**src/rtl/tl_line_mst_if.sv**
```systemverilog
// rtl/tl_line_mst_if.sv - request/response and TileLink A/D bundle for tl_line_mst
// master is the line master's view; slave is the requester plus memory slave side.
interface tl_line_mst_if;
   logic         req_valid;
   logic         req_ready;
   logic         req_wr;
   logic [31:0]  req_addr;
   logic [7:0]   req_size;
   logic [127:0] wr_data;
   logic         wr_data_valid;
   logic         wr_data_ready;
   logic [127:0] rd_data;
   logic         rd_data_valid;
   logic         rd_data_ready;
   logic         rsp_valid;
   logic         rsp_err;
   logic [2:0]   a_opcode;
   logic [2:0]   a_param;
   logic [7:0]   a_size;
   logic [2:0]   a_source;
   logic [31:0]  a_address;
   logic [15:0]  a_mask;
   logic [127:0] a_data;
   logic         a_corrupt;
   logic         a_valid;
   logic         a_ready;
   logic [2:0]   d_opcode;
   logic [1:0]   d_param;
   logic [7:0]   d_size;
   logic [2:0]   d_source;
   logic [2:0]   d_sink;
   logic         d_denied;
   logic [127:0] d_data;
   logic         d_corrupt;
   logic         d_valid;
   logic         d_ready;

   modport master (
      input  req_valid, req_wr, req_addr, req_size, wr_data, wr_data_valid, rd_data_ready,
      input  a_ready, d_opcode, d_param, d_size, d_source, d_sink, d_denied, d_data,
      input  d_corrupt, d_valid,
      output req_ready, wr_data_ready, rd_data, rd_data_valid, rsp_valid, rsp_err,
      output a_opcode, a_param, a_size, a_source, a_address, a_mask, a_data, a_corrupt,
      output a_valid, d_ready
   );

   modport slave (
      output req_valid, req_wr, req_addr, req_size, wr_data, wr_data_valid, rd_data_ready,
      output a_ready, d_opcode, d_param, d_size, d_source, d_sink, d_denied, d_data,
      output d_corrupt, d_valid,
      input  req_ready, wr_data_ready, rd_data, rd_data_valid, rsp_valid, rsp_err,
      input  a_opcode, a_param, a_size, a_source, a_address, a_mask, a_data, a_corrupt,
      input  a_valid, d_ready
   );
endinterface

```
**src/rtl/tl_line_mst.sv**
```systemverilog
// rtl/tl_line_mst.sv - TileLink-UH cache-line master (PutFullData burst / Get)
// Bus outputs decode straight from state so they reach the slave in the same cycle.
module tl_line_mst #(
   parameter int SOURCE_ID = 0,
   parameter int MAX_SIZE  = 8
) (
   input  logic          clk,
   input  logic          rst,
   tl_line_mst_if.master bus
);

   typedef enum logic [1:0] {IDLE, A_SEND, D_WAIT, DONE} state_t;

   state_t       r_state;
   logic         r_wr;
   logic [31:0]  r_addr;
   logic [7:0]   r_size;
   logic [4:0]   r_remain;
   logic         r_err;

   logic [7:0]   w_shift;
   logic [4:0]   w_beats;
   logic         w_bad;
   logic         w_a_fire;
   logic         w_d_fire;
   logic         w_d_err;
   logic         w_unused;

   // Shift is only meaningful for legal sizes; illegal ones never use the count.
   assign w_shift  = bus.req_size - 8'd4;
   assign w_beats  = 5'd1 << w_shift[2:0];
   assign w_bad    = (bus.req_size < 8'd4) || (bus.req_size > 8'(MAX_SIZE));
   assign w_a_fire = bus.a_valid & bus.a_ready;
   assign w_d_fire = bus.d_valid & bus.d_ready;
   assign w_d_err  = bus.d_denied | bus.d_corrupt | (bus.d_opcode != (r_wr ? 3'd0 : 3'd1));
   assign w_unused = ^{bus.d_param, bus.d_size, bus.d_source, bus.d_sink, w_shift[7:3]};

   always_ff @(posedge clk or posedge rst) begin
      if (rst) begin
         r_state  <= IDLE;
         r_wr     <= 1'b0;
         r_addr   <= 32'd0;
         r_size   <= 8'd0;
         r_remain <= 5'd0;
         r_err    <= 1'b0;
      end else begin
         case (r_state)
            IDLE: begin
               if (bus.req_valid) begin
                  r_wr     <= bus.req_wr;
                  r_addr   <= bus.req_addr;
                  r_size   <= bus.req_size;
                  r_remain <= w_beats - 5'd1;
                  r_err    <= w_bad;
                  r_state  <= w_bad ? DONE : A_SEND;
               end
            end
            A_SEND: begin
               if (w_a_fire) begin
                  if (!r_wr || r_remain == 5'd0) r_state <= D_WAIT;
                  else                           r_remain <= r_remain - 5'd1;
               end
            end
            D_WAIT: begin
               if (w_d_fire) begin
                  r_err <= r_err | w_d_err;
                  // A write completes on its single ack; a read on its last data beat.
                  if (r_wr || r_remain == 5'd0) r_state <= DONE;
                  else                          r_remain <= r_remain - 5'd1;
               end
            end
            DONE:    r_state <= IDLE;
            default: r_state <= IDLE;
         endcase
      end
   end

   assign bus.req_ready     = (r_state == IDLE);
   assign bus.a_valid       = (r_state == A_SEND) & (r_wr ? bus.wr_data_valid : 1'b1);
   assign bus.wr_data_ready = (r_state == A_SEND) & r_wr & bus.a_ready;
   assign bus.a_opcode      = r_wr ? 3'd0 : 3'd4;
   assign bus.a_param       = 3'd0;
   assign bus.a_size        = r_size;
   assign bus.a_source      = 3'(SOURCE_ID);
   assign bus.a_address     = r_addr;
   assign bus.a_mask        = 16'hFFFF;
   assign bus.a_data        = bus.wr_data;
   assign bus.a_corrupt     = 1'b0;
   assign bus.d_ready       = (r_state == D_WAIT) & (r_wr ? 1'b1 : bus.rd_data_ready);
   assign bus.rd_data_valid = (r_state == D_WAIT) & ~r_wr & bus.d_valid;
   assign bus.rd_data       = bus.d_data;
   assign bus.rsp_valid     = (r_state == DONE);
   assign bus.rsp_err       = (r_state == DONE) & r_err;

endmodule

```
**src/flat_wrapper.sv**
```systemverilog
// flat-port wrapper written by rule: the top's interface ports become plain ports
module tl_line_mst_flat 
#(
   parameter int SOURCE_ID = 0,
   parameter int MAX_SIZE  = 8
)
  (clk, rst, bus_req_valid, bus_req_wr, bus_req_addr, bus_req_size, bus_wr_data, bus_wr_data_valid, bus_rd_data_ready, bus_a_ready, bus_d_opcode, bus_d_param, bus_d_size, bus_d_source, bus_d_sink, bus_d_denied, bus_d_data, bus_d_corrupt, bus_d_valid, bus_req_ready, bus_wr_data_ready, bus_rd_data, bus_rd_data_valid, bus_rsp_valid, bus_rsp_err, bus_a_opcode, bus_a_param, bus_a_size, bus_a_source, bus_a_address, bus_a_mask, bus_a_data, bus_a_corrupt, bus_a_valid, bus_d_ready);
  tl_line_mst_if bus_i ();
  input  logic clk;
  input  logic rst;
  input wire logic [$bits(bus_i.req_valid)-1:0] bus_req_valid;
  input wire logic [$bits(bus_i.req_wr)-1:0] bus_req_wr;
  input wire logic [$bits(bus_i.req_addr)-1:0] bus_req_addr;
  input wire logic [$bits(bus_i.req_size)-1:0] bus_req_size;
  input wire logic [$bits(bus_i.wr_data)-1:0] bus_wr_data;
  input wire logic [$bits(bus_i.wr_data_valid)-1:0] bus_wr_data_valid;
  input wire logic [$bits(bus_i.rd_data_ready)-1:0] bus_rd_data_ready;
  input wire logic [$bits(bus_i.a_ready)-1:0] bus_a_ready;
  input wire logic [$bits(bus_i.d_opcode)-1:0] bus_d_opcode;
  input wire logic [$bits(bus_i.d_param)-1:0] bus_d_param;
  input wire logic [$bits(bus_i.d_size)-1:0] bus_d_size;
  input wire logic [$bits(bus_i.d_source)-1:0] bus_d_source;
  input wire logic [$bits(bus_i.d_sink)-1:0] bus_d_sink;
  input wire logic [$bits(bus_i.d_denied)-1:0] bus_d_denied;
  input wire logic [$bits(bus_i.d_data)-1:0] bus_d_data;
  input wire logic [$bits(bus_i.d_corrupt)-1:0] bus_d_corrupt;
  input wire logic [$bits(bus_i.d_valid)-1:0] bus_d_valid;
  output wire logic [$bits(bus_i.req_ready)-1:0] bus_req_ready;
  output wire logic [$bits(bus_i.wr_data_ready)-1:0] bus_wr_data_ready;
  output wire logic [$bits(bus_i.rd_data)-1:0] bus_rd_data;
  output wire logic [$bits(bus_i.rd_data_valid)-1:0] bus_rd_data_valid;
  output wire logic [$bits(bus_i.rsp_valid)-1:0] bus_rsp_valid;
  output wire logic [$bits(bus_i.rsp_err)-1:0] bus_rsp_err;
  output wire logic [$bits(bus_i.a_opcode)-1:0] bus_a_opcode;
  output wire logic [$bits(bus_i.a_param)-1:0] bus_a_param;
  output wire logic [$bits(bus_i.a_size)-1:0] bus_a_size;
  output wire logic [$bits(bus_i.a_source)-1:0] bus_a_source;
  output wire logic [$bits(bus_i.a_address)-1:0] bus_a_address;
  output wire logic [$bits(bus_i.a_mask)-1:0] bus_a_mask;
  output wire logic [$bits(bus_i.a_data)-1:0] bus_a_data;
  output wire logic [$bits(bus_i.a_corrupt)-1:0] bus_a_corrupt;
  output wire logic [$bits(bus_i.a_valid)-1:0] bus_a_valid;
  output wire logic [$bits(bus_i.d_ready)-1:0] bus_d_ready;
  assign bus_i.req_valid = bus_req_valid;
  assign bus_i.req_wr = bus_req_wr;
  assign bus_i.req_addr = bus_req_addr;
  assign bus_i.req_size = bus_req_size;
  assign bus_i.wr_data = bus_wr_data;
  assign bus_i.wr_data_valid = bus_wr_data_valid;
  assign bus_i.rd_data_ready = bus_rd_data_ready;
  assign bus_i.a_ready = bus_a_ready;
  assign bus_i.d_opcode = bus_d_opcode;
  assign bus_i.d_param = bus_d_param;
  assign bus_i.d_size = bus_d_size;
  assign bus_i.d_source = bus_d_source;
  assign bus_i.d_sink = bus_d_sink;
  assign bus_i.d_denied = bus_d_denied;
  assign bus_i.d_data = bus_d_data;
  assign bus_i.d_corrupt = bus_d_corrupt;
  assign bus_i.d_valid = bus_d_valid;
  assign bus_req_ready = bus_i.req_ready;
  assign bus_wr_data_ready = bus_i.wr_data_ready;
  assign bus_rd_data = bus_i.rd_data;
  assign bus_rd_data_valid = bus_i.rd_data_valid;
  assign bus_rsp_valid = bus_i.rsp_valid;
  assign bus_rsp_err = bus_i.rsp_err;
  assign bus_a_opcode = bus_i.a_opcode;
  assign bus_a_param = bus_i.a_param;
  assign bus_a_size = bus_i.a_size;
  assign bus_a_source = bus_i.a_source;
  assign bus_a_address = bus_i.a_address;
  assign bus_a_mask = bus_i.a_mask;
  assign bus_a_data = bus_i.a_data;
  assign bus_a_corrupt = bus_i.a_corrupt;
  assign bus_a_valid = bus_i.a_valid;
  assign bus_d_ready = bus_i.d_ready;
  tl_line_mst #(.SOURCE_ID(SOURCE_ID), .MAX_SIZE(MAX_SIZE)) u_core (.clk(clk), .rst(rst), .bus(bus_i));
endmodule
```
**config.mk**
```make
export PLATFORM = ihp-sg13g2
export DESIGN_NAME = tl_line_mst_flat
export DESIGN_NICKNAME = d
export VERILOG_FILES = /design/src/rtl/tl_line_mst_if.sv /design/src/rtl/tl_line_mst.sv /design/src/flat_wrapper.sv
export SDC_FILE = /design/constraint.sdc
export NUM_CORES = 1
export LEC_CHECK = 0
export ABC_AREA = 1
export BUFFER_PORTS_ARGS = -buffer_cell sg13g2_buf_1
export CAP_MARGIN = 20
export CORE_AREA = 18 18 207 210
export DETAILED_ROUTE_END_ITERATION = 7
export DIE_AREA = 0 0 225 228
export MAX_ROUTING_LAYER = Metal4
export PLACE_DENSITY = 0.65
export SYNTH_ARGS = -nofsm -noshare
export SYNTH_HDL_FRONTEND = slang
export SYNTH_SLANG_ARGS = --single-unit
```
**constraint.sdc**
```tcl
create_clock -name clk -period 1.4 [get_ports clk]
set_input_delay 0.28 -clock clk [delete_from_list [all_inputs] [get_ports clk]]
set_output_delay 0.28 -clock clk [all_outputs]
set_load 0.02 [all_outputs]
```
==> results of run 1 <==
-- routing by layer --
metal   wire length, µm  vias up  track usage (%)
Metal4             1740        0             2.06
Metal5                0        -                -
Metal3            12800      152             11.1
Metal2            13100     1163             14.6
Metal1                -     1039                -
-- cells in the final DEF (no fill, tap or decap), drive strengths merged --
cell type / n
buf: 137
dfrbpq: 49
nand2: 34
mux2: 32
inv: 29
nor2: 18
o21ai: 17
tiehi: 16
a21oi: 11
tielo: 9
nand3: 5
nor2b: 4
nand4: 3
xnor2: 3
nor3: 3
and3: 2
xor2: 1
nand2b: 1
or4: 1
-- logic make-up after synthesis --
family,after synthesis
compound gates,28
xor+xnor,4
buf+inv,310
flops,49
mux,32
other cells,2
simple gates,71
-- cell type report --
cell class	instances	area, µm²
clock buffers	9	212
clock inverters	7	38.1
fillers	2634	30300
inverters	22	122
multi-input cells	135	1470
flip-flops and latches	49	2400
tie cells	25	181
repair buffers	128	940
-- how the worst max path moves through the flow --
| stage | start | end | slack (ns) |
|---|---|---|---|
| 2_1_floorplan | rst | u_core.bus.a_address[0] | 0.06 |
| 3_3_place_gp | u_core.r_state[0] | u_core.r_remain[3] | 0.15 |
| 3_5_place_dp | u_core.r_state[0] | u_core.r_remain[3] | 0.14 |
| 4_1_cts | u_core.r_state[0] | u_core.r_remain[3] | 0.12 |
| 5_1_grt | u_core.r_state[0] | u_core.r_remain[2] | 0.01 |
| 6_report | u_core.r_state[0] | u_core.r_remain[3] | 0.16 |
-- worst max-delay path: cells and delay by family (launching register included) --
family          cells  cell delay [ns]
compound gates      2             0.14
simple gates        6             0.52
buf+inv             3             0.23
flops               1             0.23
-- registers in the layout, indices dropped and copies added, names as in the netlist --
name / cells
u_core.r_state: 2
u_core.r_wr: 1
u_core.r_remain: 5
u_core.r_err: 1
u_core.bus.a_address: 32
u_core.bus.a_size: 8
-- power by group through the flow --
stage	clock network (mW)	logic, mW	registers, mW
2_1_floorplan	0	1.56	3.36
6_report	0.839	2.14	3.08
3_3_place_gp	0	2.11	3.08
4_1_cts	0.853	2.13	3.09
3_5_place_dp	0	2.13	3.10
5_1_grt	0.896	2.36	3.13
-- per-stage QoR --
step,instances,setup slack [ns],power (mW),util [%],area [µm²]
6_report,375,0.157,6.06,15.0,5370
5_1_grt,375,0.0138,6.39,15.0,5370
4_1_cts,372,0.120,6.07,15.0,5340
3_5_place_dp,356,0.139,5.22,14.3,5090
3_3_place_gp,356,0.154,5.19,14.3,5090
2_1_floorplan,519,0.0554,4.92,-,6290
==> results.md, run 1 <==
- #FFs+latches synth: 49
- HP Class: reg2reg
- Final hold violation count: 0
- Synth Area per Inst: 12.3 µm²
- Power Density: 1130 nW/µm²
- Hold_ws: 0.287 ns
- R2R depth: 11
- Hold path depth: 2
- Reg-to-reg endpoint: u_core.r_remain[3]
- Maximum clock insertion buffer count: 2
- Critical-path top delay cell: dfrbpq_1
- Hold path start: u_core.bus.a_size[5]
- Top cell by count, worst path: nand2_1
- Global-route wire length before repair: 34100 µm
- Drt initial violations: 127
- Initial core utilization: 17.2%
- Final Cycle Share: 88.8%
- Fraction of final layout cells with drive strength greater than 1: 4.27%
- ANT nets after route: 0
- Switch share: 30.6%
- Largest net degree at the start of global routing: 9
- Total CTS buffers: 9
- Final Skew: 0.00322 ns
- Worst Path Required: 1.45 ns
- Status: finished, final reports clean
- DR vias: 2354
- Clk pwr share: 13.8%
- Critical path peak fanout: 5
- Xor/xnor share of the synthesized area: 0.948%
- Least-Margin Pin Slew: 0.291 ns
- Placer Congestion: 0.997
- R2r setup slk: 0.16 ns
- Via density: 6.28
- Post-CTS Repair Setup Buffers: 0
- Largest family of logic cells by synthesized area: buffers and inverters
- Number of warnings issued by yosys: 1
- # clock sinks: 49
- Sum Neg Setup Slack: 0 ns
- Ys flop type: dfrbpq_1
- Global Route Usage Sum: 9.43%
- Die H: 228 µm
- Gr ovfl total: 0
- CP arrival: 1.29 ns
- Peak VDD IR: 17000 µV
- CTS hold repair buffers: 0
- Top cell type's share of synthesized area: 39.2%
- Hpwl dp: 25200 µm
- Clock transition at the registers of the reported paths: 0.03 ns
- Logic pwr share: 35.3%
- Port Buffers: 100
- Compound-gate portion of the synthesized area: 4.15%
- Hold Path End: u_core.bus.a_size[5]
- Leak Pwr: 1910 nW
- MaxCap Viol Count: 0
- Sequential area share after synthesis: 39.2%
- Mux cell area share after synthesis: 9.48%
- # Taps: 0
- Max-fanout violation count: 0
- Post-Synthesis Cells: 496
- Synth top area cells: dfrbpq_1, buf_1, mux2_1, nand2_1, o21ai_1
- Flop pwr share: 50.8%
- Crit Path Class: reg2reg
- Worst flop-to-flop path startpoint: u_core.r_state[0]
- H-tree Lvls: 3
- Fmax achieved: 0.805 GHz
- DR WL/cell: 73.7 µm
- Yosys cell types: 24
- Ports: 654
- Ant. Diodes: 0
- Chip Width: 225 µm
- # DRC: 0
- CP endpoint kind: register
- Synth area leader: dfrbpq_1
- Antenna violations before repair: 0
- Area added between synthesis and finish: -12.4%
- Mapped cell area: 6120 µm²
- Fin nets: 695
- Clk root buf: buf_8
- Slew headroom: 88.4%
- Vias in the first global route: 2553
- RSZ-0062 raised after global routing: no
- # rows: 50
- # resized after CTS: 0
- Full die area: 51300 µm²
- NetSw: 1.85 mW
- Pint: 4.20 mW
- Final wirelength: 27600 µm
- Drt first pass iters: 5
- Largest stage delay, worst path: 0.23 ns
- Worst path cell trace: inv_1 > nand2_1 > inv_1 > nand2_1 > o21ai_1 > nor2b_1 > nand2_1 > nor2_2 > buf_2 > nor2_1 > a21oi_1
- Post-synth top cells: buf_1, dfrbpq_1, nand2_1
- Setup violators final: 0
- Clock Latency Late Sink: 0.17 ns
- CP Launch Type: register
- Min Tclk post-route: 1.24 ns
- Post-synthesis simple-gate area fraction: 9.45%
- Core Region: 35700 µm²
- CTS tree: built
- Count leader, synth: buf_1
- Slew Limit Fails: 0
(Power assumes the default switching activity.)
==> run 2: changes to the inputs <==
BUFFER_PORTS_ARGS = unset   (was -buffer_cell sg13g2_buf_1)
DONT_BUFFER_PORTS = 1   (was unset)
PLACE_DENSITY = 0.42   (was 0.65)
==> results.md, run 2 (synthesized netlist as in run 1, its figures left out) <==
- Drt first pass iters: 4
- Full die area: 51300 µm²
- Gr ovfl total: 0
- Chip Width: 225 µm
- Fin nets: 594
- Final Skew: 0.00379 ns
- Setup violators final: 0
- Peak VDD IR: 7630 µV
- Core Region: 35700 µm²
- DP Area: 4360 µm²
- Slew headroom: 88.1%
- ANT nets after route: 0
- CP endpoint kind: register
- Post-CTS Repair Setup Buffers: 0
- Final wirelength: 24200 µm
- RSZ-0062 raised after global routing: no
- Vias in the first global route: 2174
- Area of the multi-input gates: 1470 µm²
- Antenna violations before repair: 0
- CP Launch Type: register
- # clock sinks: 49
- CTS tree: built
- Max-fanout violation count: 0
- Status: finished, final reports clean
- Hpwl dp: 21700 µm
- Ant. Diodes: 0
- CTS hold repair buffers: 0
- Slew Limit Fails: 0
- Metal4 Wirelength: 1730 µm
- Port Buffers: 0
- Initial core utilization: 17.2%
- Clock Latency Late Sink: 0.18 ns
- Ports: 654
- Critical path peak fanout: 8
- R2R depth: 7
- # DRC: 0
- Clk root buf: buf_8
- Reg-to-reg endpoint: u_core.r_remain[4]
- # rows: 50
- Hold path depth: 2
- Filler cells: 2643
- MaxCap Viol Count: 0
- Total CTS buffers: 9
- Hold Path End: u_core.r_wr
- Hold path start: bus_req_wr
- Via density: 7.38
- R2r setup slk: 0.15 ns
- Post-route design area: 4640 µm²
- Most frequent cells in the layout: dfrbpq_1, nand2_1, mux2_1
- Register area: 2400 µm²
- Commonest non-fill, non-tap cell in the layout: dfrbpq_1
- Metal3 routed WL: 11800 µm
- Fmax achieved: 0.803 GHz
- Clock transition at the registers of the reported paths: 0.03 ns
- Global-route wire length before repair: 30000 µm
- Worst Path Required: 1.46 ns
- Fraction of final layout cells with drive strength greater than 1: 6.93%
- Min Tclk post-route: 1.25 ns
- Worst flop-to-flop path startpoint: u_core.r_state[0]
- DR WL/cell: 88.2 µm
- Sum Neg Setup Slack: 0 ns
- HP Class: in2reg
- DR vias: 2023
- Final Cycle Share: 89.0%
- Die H: 228 µm
- Largest register FFs: 32
- Leak Pwr: 1950 nW
- Area added between synthesis and finish: -24.2%
- Drt initial violations: 80
- H-tree Lvls: 3
- # resized after CTS: 0
- # Taps: 0
- Crit Path Class: reg2reg
- Global Route Usage Sum: 8.29%
- Largest net degree at the start of global routing: 9
- CP arrival: 1.31 ns
- Maximum clock insertion buffer count: 2
- WL Metal2: 10600 µm
- Final hold violation count: 0
- Placer Congestion: 0.876
- Least-Margin Pin Slew: 0.298 ns
- Power Density: 1250 nW/µm²
## run 2: where the power goes
group	internal (mW)	switching, mW
combinational	0.667	0.749
sequential	2.85	0.679
clock	0.488	0.356
## run 2: worst max-delay path: stages, from the launching register on
cell	delay, ns
dfrbpq_1	0.26
xnor2_1	0.30
nand2_1	0.12
o21ai_1	0.12
nand3_1	0.15
nand2b_1	0.06
nand3_1	0.07
nand2_1	0.04
## run 2: layout make-up
class	instances	area share (%)
repair buffers	27	4.69
clock inverters	7	0.821
tie cells	25	3.91
multi-input cells	135	31.7
inverters	22	2.62
flip-flops and latches	49	51.7
clock buffers	9	4.57
## run 2: per-layer routing
metal / global-route usage [%] / part of all wire, % / vias up
Metal1: - / - / 840
Metal2: 11.8 / 44 / 1053
Metal5: - / 0 / -
Metal4: 2.13 / 7.2 / 0
Metal3: 10.3 / 49 / 130
## run 2: metrics by stage
stage	total power, mW	instances	setup WS [ns]	utilization (%)	hold slack (ns)
2_1_floorplan	4.92	519	0.0554	-	0.273
3_3_place_gp	4.93	254	0.134	12.2	0.294
3_5_place_dp	4.95	254	0.116	12.2	0.302
4_1_cts	5.80	270	0.106	12.9	0.219
5_1_grt	6.08	274	0.000335	13.0	0.214
6_report	5.79	274	0.154	13.0	0.228
## run 2: worst max path at each step
stage / start / cells after the start / end / slack (ns)
2_1_floorplan: rst / 1 / u_core.bus.a_address[0] / 0.06
3_3_place_gp: u_core.r_state[0] / 11 / u_core.r_remain[0] / 0.13
3_5_place_dp: u_core.r_state[0] / 11 / u_core.r_remain[0] / 0.12
4_1_cts: u_core.r_state[0] / 11 / u_core.r_remain[0] / 0.11
5_1_grt: u_core.r_state[0] / 11 / u_core.r_remain[0] / 0.0003
6_report: u_core.r_state[0] / 7 / u_core.r_remain[4] / 0.15
==> run 3: changes to the inputs <==
CORE_AREA = 18 18 206 209   (was 18 18 207 210)
DIE_AREA = 0 0 224 227   (was 0 0 225 228)
PLACE_DENSITY = 0.43   (was 0.42)
REMOVE_ABC_BUFFERS = 1   (was unset)
==> results.md, run 3 (synthesized netlist as in run 1, its figures left out) <==
- Commonest non-fill, non-tap cell in the layout: dfrbpq_1
- Largest stage delay, worst path: 0.28 ns
- Slew headroom: 85.3%
- Fraction of final layout cells with drive strength greater than 1: 9.52%
- Largest register FFs: 32
- Final Skew: 0.00727 ns
- Area added between synthesis and finish: -23.4%
- Clock transition at the registers of the reported paths: 0.03 ns
- Clk root buf: buf_8
- CP Launch Type: register
- ANT nets after route: 0
- H-tree Lvls: 3
- Top cell by count, worst path: nand2_1
- Die H: 227 µm
- Total CTS buffers: 9
- Initial core utilization: 17.3%
- Global-route wire length before repair: 80600 µm
- CP endpoint kind: register
- Most frequent cells in the layout: dfrbpq_1, nand2_1, mux2_1
- Ant. Diodes: 0
- Via density: 10.0
- Placer Congestion: 1.19
- DP Cell Count: 253
- CTS hold repair buffers: 0
- Worst path top cell family by delay: simple AND/OR/NAND/NOR gates
- Setup violators final: 0
- Gr ovfl total: 0
- # clock sinks: 49
- Slew Limit Fails: 0
- Hold_ws: 0.222 ns
- MaxCap Viol Count: 0
- Sum Neg Setup Slack: 0 ns
- Final Util: 13.2%
- Fin nets: 593
- Core Region: 35500 µm²
- Ports: 654
- Fmax achieved: 0.800 GHz
- Final wirelength: 73700 µm
- RSZ-0062 raised after global routing: no
- Non-filler cells in the finished layout: 273
- Peak VDD IR: 7730 µV
- Port Buffers: 0
- Metal4 Wirelength: 4890 µm
- Buffer and inverter count on the worst path: 3
- Final Cycle Share: 89.3%
- Overall Power: 6.04 mW
- Full die area: 50800 µm²
- Antenna violations before repair: 0
- Crit Path Class: reg2reg
- Clock Latency Late Sink: 0.18 ns
- # rows: 50
- Critical path peak fanout: 8
- # Taps: 0
- WL Metal2: 39900 µm
- Hpwl dp: 70600 µm
- Critical-path top delay cell: dfrbpq_1
- Worst path cell trace: inv_1 > nand2_1 > inv_1 > nand2_1 > nor2b_1 > nand2_1 > nor2_2 > buf_1 > nor2_1 > a21oi_1
- Chip Width: 224 µm
- Least-Margin Pin Slew: 0.368 ns
- Power Density: 1290 nW/µm²
- Min Tclk post-route: 1.25 ns
- Global Route Usage Sum: 25.9%
- CP arrival: 1.30 ns
- Leak Pwr: 1930 nW
- Metal3 routed WL: 28900 µm
- Final worst slack: 0.149 ns
- HP Class: in2reg
- DP Area: 4400 µm²
- Worst Path Required: 1.45 ns
- Pre-CTS WS: 0.110 ns
- Status: finished, final reports clean
- Drt first pass iters: 5
- DR WL/cell: 270 µm
- Post-route design area: 4690 µm²
- # DRC: 0
- CTS tree: built
- Final hold violation count: 0
- Maximum clock insertion buffer count: 2
- Drt initial violations: 316
- Vias in the first global route: 2359
- Max-fanout violation count: 0
- DR vias: 2736
- Largest net degree at the start of global routing: 9
-- run 3: worst paths after layout --
path	cells after the start	start	to	slack, ns
setup / recovery	10	u_core.r_state[1]	u_core.r_remain[2]	0.15
hold reg to reg	2	u_core.r_remain[4]	u_core.r_remain[4]	0.30
setup reg to reg	10	u_core.r_state[1]	u_core.r_remain[2]	0.15
hold / removal	2	bus_req_wr	u_core.r_wr	0.22
min in group asynchronous	1	rst	u_core.bus.a_size[5]	0.44
max in group asynchronous	2	rst	u_core.bus.a_address[4]	0.66
-- run 3: routing by layer --
metal   GRT usage [%]  share of wire [%]  vias to the layer above
Metal1              -                  -                      832
Metal2           48.6                 54                     1692
Metal3           25.4                 39                      212
Metal4           3.98                6.6                        0
Metal5              -                  0                        -
-- run 3: cell type report --
| cell class | count | area (µm²) |
|---|---|---|
| Timing Repair Buffer | 26 | 256 |
| Fill cell | 2640 | 30800 |
| Clock inverter | 7 | 38.1 |
| Clock buffer | 9 | 212 |
| Sequential cell | 49 | 2400 |
| Tie cell | 25 | 181 |
| Inverter | 22 | 122 |
| Multi-Input combinational cell | 135 | 1480 |
-- run 3: what timing repair did --
item,CTS,global route
gates resized for setup,0,2
endpoints found under the setup margin,0,3
setup buffers,0,4
-- run 3: where the power goes --
group	total [mW]	switching, mW	internal [mW]
sequential	3.62	0.773	2.85
clock	0.916	0.424	0.490
combinational	1.50	0.808	0.692
